**src/rtl/sync_fifo.sv**
```systemverilog
// Single-clock show-ahead FIFO with combinational head data and not-empty flag.
// Optional sticky overflow/underflow flags under SYNC_FIFO_ERR_EN.
module sync_fifo #(
  parameter int DATAWIDTH   = 8,
  parameter int ADDRWIDTH   = 4,
  parameter int AFULL_LEVEL = 2**ADDRWIDTH-2
) (
  input  logic                 clk,
  input  logic                 reset_l,
  input  logic [DATAWIDTH-1:0] wr_data,
  input  logic                 we,
  input  logic                 re,
  output logic [DATAWIDTH-1:0] ns_rd_data,
  output logic                 ns_ne,
  output logic                 full,
  output logic                 afull,
  output logic [ADDRWIDTH:0]   level
`ifdef SYNC_FIFO_ERR_EN
  ,
  output logic                 ovf,
  output logic                 udf
`endif
);

  localparam int DEPTH = 2**ADDRWIDTH;
  localparam logic [ADDRWIDTH:0] DEPTH_L = {1'b1, {ADDRWIDTH{1'b0}}};
  localparam logic [31:0] AF32 = AFULL_LEVEL;
  localparam logic [ADDRWIDTH:0] AF_L = AF32[ADDRWIDTH:0];

  logic [DATAWIDTH-1:0] mem [DEPTH];
  logic [ADDRWIDTH-1:0] wp;
  logic [ADDRWIDTH-1:0] rp;
  logic                 pop;
  logic                 push;

  assign ns_ne      = (level != '0);
  assign full       = (level == DEPTH_L);
  assign afull      = (level >= AF_L);
  assign ns_rd_data = mem[rp];

  // A pop frees a slot in the same edge, so a push at full is legal with it.
  assign pop  = re & ns_ne;
  assign push = we & (~full | pop);

  always_ff @(posedge clk) begin
    if (push) mem[wp] <= wr_data;
  end

  always_ff @(posedge clk or negedge reset_l) begin
    if (!reset_l) begin
      wp    <= '0;
      rp    <= '0;
      level <= '0;
    end else begin
      if (push) wp <= wp + 1'b1;
      if (pop)  rp <= rp + 1'b1;
      unique case ({push, pop})
        2'b10:   level <= level + 1'b1;
        2'b01:   level <= level - 1'b1;
        default: level <= level;
      endcase
    end
  end

`ifdef SYNC_FIFO_ERR_EN
  always_ff @(posedge clk or negedge reset_l) begin
    if (!reset_l) begin
      ovf <= 1'b0;
      udf <= 1'b0;
    end else begin
      if (we & full & ~pop) ovf <= 1'b1;
      if (re & ~ns_ne)      udf <= 1'b1;
    end
  end
`endif

endmodule

```
**config.mk**
```make
export PLATFORM = ihp-sg13g2
export DESIGN_NAME = sync_fifo
export DESIGN_NICKNAME = d
export VERILOG_FILES = /design/src/rtl/sync_fifo.sv
export SDC_FILE = /design/constraint.sdc
export NUM_CORES = 1
export LEC_CHECK = 0
export BUFFER_PORTS_ARGS = -buffer_cell sg13g2_buf_2
export CAP_MARGIN = 5
export CORE_MARGIN = 20
export CORE_UTILIZATION = 45
export CTS_BUF_LIST = sg13g2_buf_8
export DETAILED_ROUTE_END_ITERATION = 12
export PLACE_DENSITY = 0.68
export SYNTH_ARGS = -nofsm -noshare
export SYNTH_HDL_FRONTEND = slang
export SYNTH_SLANG_ARGS = --single-unit
```
**constraint.sdc**
```tcl
create_clock -name clk -period 1.4 [get_ports clk]
set_input_delay 0.14 -clock clk [delete_from_list [all_inputs] [get_ports clk]]
set_output_delay 0.14 -clock clk [all_outputs]
set_load 0.005 [all_outputs]
```
# Word level (Yosys, flattened, before mapping)
# Memories as Yosys holds them, arrays and structs flattened.
# Index checks and enable logic that the tools add are counted.
# W data, S select, Z words.
# totals
reg_bits	13
ramBits	128
inputBits	12
out_inout_bits	16
elab_cells	21
mem_count	1
# op_classes
n_addsub	4
order_cmp	1
eq_ne	3
muxes	3
bitwise	4
n_reduce_logical	2
# mem_list
memory	words	width	rd	rd_clocked_by_memory_dff	wr	line	source
mem	16	8	1	0	1	30	logic [DATAWIDTH-1:0] mem [DEPTH];
# op_table
cell	n
$pmux W5 S2	1
$add A4 B1 Y4 const B	2
$add A5 B1 Y5 const B	1
$eq A5 B5 Y1 const B	1
$ge A5 B4 Y1 const B	1
$reduce_bool A5 Y1	1
$sub A5 B1 Y5 const B	1
$and A1 B1 Y1	2
$eq A2 B1 Y1 const B	1
$eq A2 B2 Y1 const B	1
$mux W1	2
$reduce_bool A2 Y1	1
$not A1 Y1	1
$or A1 B1 Y1	1

# Depth between registers and ports, before layout
# Gate-level depths: netlist (run 1).
# depth
word_depth	6
ltp_mapped	8
mapped_depth_nobuf	5

# Worst setup path before layout (run 1)
# Ideal clock, no wire load.
# synth_timing
path_kind	register to register
start	reg level[0]
end	mem mem[4][0]
t_arrival_ns	0.996
required_ns	1.278
slack_ns	0.282
path_stages_with_launch	9
path_buffers	3
period_less_slack_ns	1.118
cell_sequence	dfrbpq_1 -> buf_4 -> nor4_2 -> nand3b_1 -> buf_4 -> nand3b_1 -> nand2b_1 -> buf_8 -> mux2_1
# synth_between
elab_chain_len	6
elab_cells_between_ends	8
# synth_rtl
item	line	source
start, declared	17	output logic [ADDRWIDTH:0] level
start signal, assigned	58	2'b10: level <= level + 1'b1;
start signal, assigned	59	2'b01: level <= level - 1'b1;
start signal, assigned	60	default: level <= level;
$reduce_bool A5 Y1 / $eq A5 B5 Y1 (equally long branches)	36, 37	
$and A1 B1 Y1 / $not A1 Y1 (equally long branches)	42, 43	
$or A1 B1 Y1 *	43	assign push = we & (~full | pop);
$and A1 B1 Y1 *	43	
$mux W1 *	46	if (push) mem[wp] <= wr_data;
$mux W1 (not written as such) *	46	
end, declared	30	
# Every way passes the cells marked *; elsewhere a longest branch is shown, timed or not.

# Worst setup path after layout (run 1)
# layout_timing
start	reg rp[0]
end	out ns_rd_data[2]
# layout_between
elab_chain_len	1
# layout_rtl
item	line	source
start, declared	32	logic [ADDRWIDTH-1:0] rp;
start signal, assigned	56	if (pop) rp <= rp + 1'b1;
$mem_v2 Z16 W8	-	
end, declared	13	output logic [DATAWIDTH-1:0] ns_rd_data,
# Every way passes these cells.

==> out/summary.txt, run 1 <==
F_max = 663 MHz
Number of global-route vias before repair = 4862
Max-cap violations = 0
Via total after detailed routing = 4457
Switching power total = 4.17 mW
Tapcells inserted = 0
Worst path setup slack after routing = -0.109 ns
Cell internal pwr = 13.8 mW
Cell area after technology mapping = 12300 µm²
Max clock buf depth = 3
CTS tree = done
Leakage = 835 nW
Initial DRC Count = 231
Crit path arrival time = 1.37 ns
Post-route cell area = 15300 µm²
Internal reg-to-reg setup slack = 0.08 ns
Die area = 42200 µm²
Largest fanout of any net on the critical path = 8
First-pass GRT wire length = 33400 µm
Rows = 43
Type of the tightest min-delay check = input pin to flop
Portion of total power attributed to the clock network = 0.219
I/O pins = 28
Largest cells by area after synthesis = sg13g2_dfrbpq_1 56%, sg13g2_mux2_1 21%, sg13g2_mux4_1 5.6%
Wire length per cell = 28.2 µm
Number of filler cells placed in the layout = 1352
IO Port Bufs = 27
Setup repair after global routing missed its margin = yes
Count of yosys warnings during synthesis = 1
Core outline area = 26800 µm²
Clock slew at the register clock pins of the worst setup and hold paths = 0.03 ns
DRC violations left = 0
Count of endpoints failing hold in the final timing report = 0
Fraction of power spent switching nets = 0.232
Worst Path Required = 1.26 ns
Final clock period utilization by the worst path = 1.08
Synth-to-Final Area Change = 24.3%
Later-pin clock latency in the skew report = 0.31 ns
Yosys reg bits = 141
Num CTS Buffers = 49
Antenna violations before repair = 0
Critical path class = flop to primary output
Summed negative setup slack over all endpoints = -0.520 ns
Failing checks = fanout limit, setup timing
Total wirelength of the detailed-routed design = 21600 µm
Pins over their fanout limit = 1
Yosys top cell by area = sg13g2_dfrbpq_1
Sequential power share = 0.487
Worst-case setup slack after placement = -0.186 ns
Final core utilization = 0.570
Clock sink count = 141
Netlist cell types = 31
Synth Area per Inst = 23.6 µm²
Overall Global Routing Usage = 0.0706
Post-route antenna net violation count = 0
Initial cell density of the core = 0.458
Maximum number of pins on one net before global-route repair = 17
Vias/cell = 5.80
Detailed placer's ending HPWL = 15300 µm
Die Span X = 205 µm
Hold Worst Slack = 0.0515 ns
Post-layout nets = 769
Worst-case headroom to the max-slew limit = 0.764
Final setup fails = 7
Final worst path period need = 1.51 ns
Number of inserted diodes = 0
Sequential element share of the synthesized area = 0.562
Logic pwr share = 0.294
Total power per unit cell area = 1170 nW/µm²
Number of pins exceeding their max-slew limit in the final report = 0
Startpoint types = flop
Total grt overflow = 0
Post-synth top area share = 0.562
Kind of end point of the critical path = primary output
Pin slew with the least headroom to its limit = 0.592 ns
Leading register cell type out of synthesis = sg13g2_dfrbpq_1
Routability-driven placement congestion ratio = 0.462
Largest vdd supply drop = 10200 µV
Number of iterations in the first detailed-routing pass = 4
Final Skew = 0.00487 ns
Placed instance area = 13600 µm²
Number of standard cells after synthesis = 521
Fraction of layout cells with a size suffix above 1 = 0.172
Floorplan die height = 205 µm
Outcome = complete, but fails checks
Clock root buffer master = sg13g2_buf_8
H-tree levels = 5
registers in the layout, indices dropped and copies added (netlist names):
signal,flops
level,5
wp,4
mem,128
rp,4
cells in the mapped netlist, types with 5 or more instances:
master,n
sg13g2_a221oi_1,5
sg13g2_nand3_1,12
sg13g2_nor2_1,23
sg13g2_buf_2,11
sg13g2_dfrbpq_1,141
sg13g2_buf_4,14
sg13g2_mux2_1,142
sg13g2_buf_1,23
sg13g2_xnor2_1,9
sg13g2_nand2_1,26
sg13g2_o21ai_1,27
sg13g2_nand2b_1,16
sg13g2_mux4_1,18
sg13g2_inv_1,7
sg13g2_nor3_1,9
sg13g2_a21oi_1,7
area by class of cell:
cell class,instances,area [µm²],area share
flip-flops and latches,141,6910,0.452
multi-input cells,320,4840,0.316
repair buffers,110,1350,0.0881
clock buffers,49,1160,0.0756
tie cells,128,929,0.0607
clock inverters,13,70.8,0.00463
inverters,7,38.1,0.00249
critical path: stages (launching register included):
cell and delay (ns):
sg13g2_dfrbpq_2 0.22, sg13g2_buf_8 0.10, sg13g2_buf_16 0.07, sg13g2_buf_16 0.07, sg13g2_buf_1 0.08, sg13g2_mux4_1 0.24, sg13g2_o21ai_1 0.10, sg13g2_a21oi_1 0.09
sg13g2_buf_2 0.09
final timing paths:
| kind | from | end | cells past startpoint |
|---|---|---|---|
| worst max-delay path | rp[0] | ns_rd_data[2] | 8 |
| worst min-delay path | wr_data[3] | mem[2][3] | 2 |
| worst max register to register | level[1] | mem[5][6] | 8 |
| worst min register to register | mem[2][3] | mem[2][3] | 1 |
| max in group asynchronous | reset_l | rp[3] | 2 |
| min in group asynchronous | reset_l | level[4] | 1 |
power groups by stage:
stage	Clock (mW)	Sequential (mW)	Combinational, mW
3_5_place_dp	0	8.79	4.73
4_1_cts	3.94	8.74	5.15
2_1_floorplan	0	8.51	3.49
5_1_grt	4.14	8.87	5.72
6_report	3.93	8.74	5.28
3_3_place_gp	0	8.72	4.67
what timing repair did:
action / 4_1_cts / 5_1_grt
pin swaps: 11 / 8
setup buffers: 8 / 7
hold buffers: 0 / 0
endpoints found under the setup margin: 108 / 100
gates resized for setup: 22 / 21
cell usage in the layout (no fill, tap or decap), types with 4 or more instances in the layout:
cell / n
sg13g2_dfrbpq_1: 138
sg13g2_buf_4: 7
sg13g2_mux2_1: 142
sg13g2_nand2_1: 26
sg13g2_nor3_1: 7
sg13g2_buf_8: 61
sg13g2_nand3b_1: 4
sg13g2_a22oi_1: 4
sg13g2_buf_2: 41
sg13g2_tiehi: 128
sg13g2_nand2b_1: 15
sg13g2_a21oi_1: 5
sg13g2_a221oi_1: 5
sg13g2_mux4_1: 18
sg13g2_nor2_1: 19
sg13g2_o21ai_1: 27
sg13g2_nor2_2: 5
sg13g2_inv_1: 20
sg13g2_nand3_1: 12
sg13g2_buf_1: 44
sg13g2_buf_16: 6
sg13g2_xnor2_1: 9
through the flow:
| step | cells | total power, mW |
|---|---|---|
| 2_1_floorplan | 648 | 12.0 |
| 3_3_place_gp | 691 | 13.4 |
| 3_5_place_dp | 691 | 13.5 |
| 4_1_cts | 761 | 17.8 |
| 5_1_grt | 768 | 18.7 |
| 6_report | 768 | 18.0 |
cells by family (layout without fill, tap and decap cells):
group | after synthesis | in the layout | share of synthesized area
muxes | 160 | 160 | 0.265
DFF | 141 | 141 | 0.562
and+or+nand+nor | 104 | 104 | 0.0741
buffers and inverters | 59 | 179 | 0.0490
AOI/OAI and AO/OA | 45 | 45 | 0.0366
xor gates and xnor gates | 11 | 11 | 0.0130
other | 1 | 128 | 0.000590
per-layer routing:
layer / share of wire / routed length, µm / GRT usage
Metal5: 0 / 0 / 0
Metal4: 0.019 / 417 / 0.00171
Metal3: 0.44 / 9500 / 0.110
Metal2: 0.54 / 11700 / 0.178
Note: power is estimated with default switching activity, not from simulation.
==> inputs of run 2 (changes only) <==
--- a/config.mk
+++ b/config.mk
@@ -11,7 +11,7 @@
 export CORE_UTILIZATION = 45
 export CTS_BUF_LIST = sg13g2_buf_8
 export DETAILED_ROUTE_END_ITERATION = 12
-export PLACE_DENSITY = 0.68
+export PLACE_DENSITY = 0.66
 export SYNTH_ARGS = -nofsm -noshare
 export SYNTH_HDL_FRONTEND = slang
 export SYNTH_SLANG_ARGS = --single-unit
==> run 2 against run 1 <==
Effect of this change:
- global-route usage down 0.12 points
- the flow still finishes with violations (fanout limit, setup timing)
- first-iteration DRC count down 38%
- clock power down 1%
- combinational power up 2%
- sequential share of layout area down 0.32 points
- routed wire length down 1.7%
- hold slack better by 0.0074 ns
- highest routed layer unchanged
- register-to-register slack better by 0.03 ns
==> out/summary.txt, run 2 (synthesis gave the netlist of run 1 again) <==
Final clock period utilization by the worst path = 1.04 (-0.0424)
Initial cell density of the core = 0.458 (unchanged)
Final core utilization = 0.574 (+0.00412)
Final Skew = 0.00349 ns (-0.00138 ns)
Number of pins exceeding their max-slew limit in the final report = 0 (unchanged)
Antenna violations before repair = 0 (unchanged)
Worst-path cell chain = buf_8 -> buf_16 -> buf_1 -> mux4_1 -> nor3_1 -> a21oi_2 -> buf_2
Floorplan die height = 205 µm (unchanged)
Worst Reg-to-Reg Cells = 8 (unchanged)
Routability-driven placement congestion ratio = 0.473 (+2.3%)
Fraction of layout cells with a size suffix above 1 = 0.181 (+0.00877)
Reg area = 6910 µm² (unchanged)
Kind of end point of the critical path = primary output
Cell type of the slowest stage on the worst timing path = sg13g2_mux4_1
Leakage = 828 nW (-0.84%)
CP startpoint = rp[0]
IO Port Bufs = 27 (unchanged)
Pin slew with the least headroom to its limit = 0.555 ns (-0.0376 ns)
Num CTS Buffers = 49 (unchanged)
Max-cap violations = 0 (unchanged)
I/O pins = 28 (unchanged)
Pins over their fanout limit = 1 (unchanged)
Internal reg-to-reg setup slack = 0.11 ns (+0.03 ns)
Final worst path period need = 1.45 ns (-0.0594 ns)
Rows = 43 (unchanged)
Clock root buffer master = sg13g2_buf_8
Tapcells inserted = 0 (unchanged)
Number of iterations in the first detailed-routing pass = 4 (unchanged)
Via total after detailed routing = 4367 (-2.0%)
Count of endpoints failing hold in the final timing report = 0 (unchanged)
Total wirelength of the detailed-routed design = 21200 µm (-1.7%)
CTS tree = done
First-pass GRT wire length = 33100 µm (-0.97%)
Setup repair after global routing missed its margin = yes
Number of global-route vias before repair = 4872 (+0.21%)
Startpoint types = flop
Worst path setup slack after routing = -0.0493 ns (+0.0594 ns)
Total grt overflow = 0 (unchanged)
Detailed placer's ending HPWL = 15500 µm (+1.4%)
Flip-flop count of the largest register, all copies and words added = 128 (unchanged)
Total power per unit cell area = 1170 nW/µm² (-0.28%)
Type of the tightest min-delay check = input pin to asynchronous set/reset pin
Failing checks = fanout limit, setup timing
Critical path class = flop to primary output
Number of filler cells placed in the layout = 1363 (+0.81%)
Hold-fix buffers at CTS = 0 (unchanged)
Die Span X = 205 µm (unchanged)
DRC violations left = 0 (unchanged)
Largest vdd supply drop = 14100 µV (+38%)
Startpoint of the worst-slack reg-to-reg timing path = level[0]
Maximum number of pins on one net before global-route repair = 17 (unchanged)
Later-pin clock latency in the skew report = 0.30 ns (about the same)
Placed instance area = 13600 µm² (-0.25%)
Commonest cells after routing, fill and taps aside = 142 x sg13g2_mux2_1, 138 x sg13g2_dfrbpq_1, 128 x sg13g2_tiehi
Worst-case headroom to the max-slew limit = 0.779 (+0.0150)
Footprint of the multi-input gates = 4870 µm² (+0.60%)
Outcome = complete, but fails checks
Crit path arrival time = 1.31 ns (-0.06 ns)
Most common library cell in the layout ignoring fill and taps = sg13g2_mux2_1
Vias/cell = 5.63 (-2.9%)
Register with the most flip-flops = mem
Kind of cell adding the most delay to the critical path = buffers and inverters
Synth-to-Final Area Change = 25.2%
H-tree levels = 5 (unchanged)
Clock sink count = 141 (unchanged)
Max clock buf depth = 3 (unchanged)
Total power draw = 18.0 mW (+0.44%)
Initial DRC Count = 143 (-38%)
Post-layout nets = 776 (+0.91%)
Wire length per cell = 27.4 µm (-2.6%)
Non-filler cells in the finished layout = 775 (+0.91%)
Logic depth of the worst path, buffers included = 7 (-1)
Placed cell count = 695 (+0.58%)
Die area = 42200 µm² (unchanged)
Largest fanout of any net on the critical path = 8 (unchanged)
Top flop regs = mem: 128 flops, level: 5 flops
Post-route antenna net violation count = 0 (unchanged)
Destination of the critical timing path = ns_rd_data[2]
Overall Global Routing Usage = 0.0694 (-0.00116)
Largest stage delay, worst path = 0.24 ns (about the same)
Number of buffer and inverter instances along the worst setup path = 4 (-1)
Final setup fails = 7 (unchanged)
F_max = 690 MHz (+4.1%)
Worst Path Required = 1.26 ns (about the same)
Clock slew at the register clock pins of the worst setup and hold paths = 0.03 ns (about the same)
Number of inserted diodes = 0 (unchanged)
Destination of the worst register-to-register timing path = mem[11][4]
Post-route cell area = 15400 µm² (+0.72%)
Core outline area = 26800 µm² (unchanged)
[run 2: changes by cell type in the layout (fill, tap and decap cells not counted), sizes merged]
| cell | previous run | this run |
|---|---|---|
| buf | 159 | 166 |
[run 2: how the worst min path moves through the flow]
| stage | from | endpoint | slack (ns) | depth (start not counted) |
|---|---|---|---|---|
| finish | reset_l | level[4] | 0.06 | 1 |
| global route | reset_l | level[0] | 0.04 | 1 |
| CTS | reset_l | level[0] | 0.04 | 1 |
| detailed placement | mem[12][0] | mem[12][0] | 0.31 | 1 |
| global placement | mem[1][2] | mem[1][2] | 0.31 | 1 |
| floorplan | reset_l | level[0] | 0.24 | 0 |
[run 2: cell type report]
cell class	count	share of cell area
sequential	141	0.449
inverter	7	0.00283
timing repair buffer	117	0.0925
clock inverter	13	0.00459
tie	128	0.0603
clock buffer	49	0.0750
multi-input combinational	320	0.316
[run 2: routing by layer]
metal	GRT usage	wire length [µm]
Metal2	0.170	11300
Metal4	0.000640	349
Metal5	0	0
Metal3	0.113	9620
[run 2: worst reg2reg max path, delay by kind of cell (launching register included)]
kind / cells / stage delay, ns
simple gates: 4 / 0.37
flops: 1 / 0.18
mux: 1 / 0.20
buf+inv: 3 / 0.41
[run 2: power breakdown]
group	switching, mW	internal (mW)
Clock	1.31	2.58
Sequential	0.673	8.06
Combinational	2.17	3.23
[run 2: timing repair]
action	4_1_cts	5_1_grt
gates resized for setup	46	22
setup buffers	13	6
endpoints found under the hold margin	0	0
setup endpoints to repair	112	101
pin swaps	21	21
[run 2: metrics by stage]
step | setup TNS, ns | setup WS, ns | hold WS [ns]
final | -0.263 | -0.0493 | 0.0589
after global routing | -0.972 | -0.136 | 0.0391
after CTS | -0.574 | -0.113 | 0.0414
after detailed placement | -5.92 | -0.211 | 0.309
after global placement | -2.68 | -0.174 | 0.307
after floorplan | 0 | 0.282 | 0.237
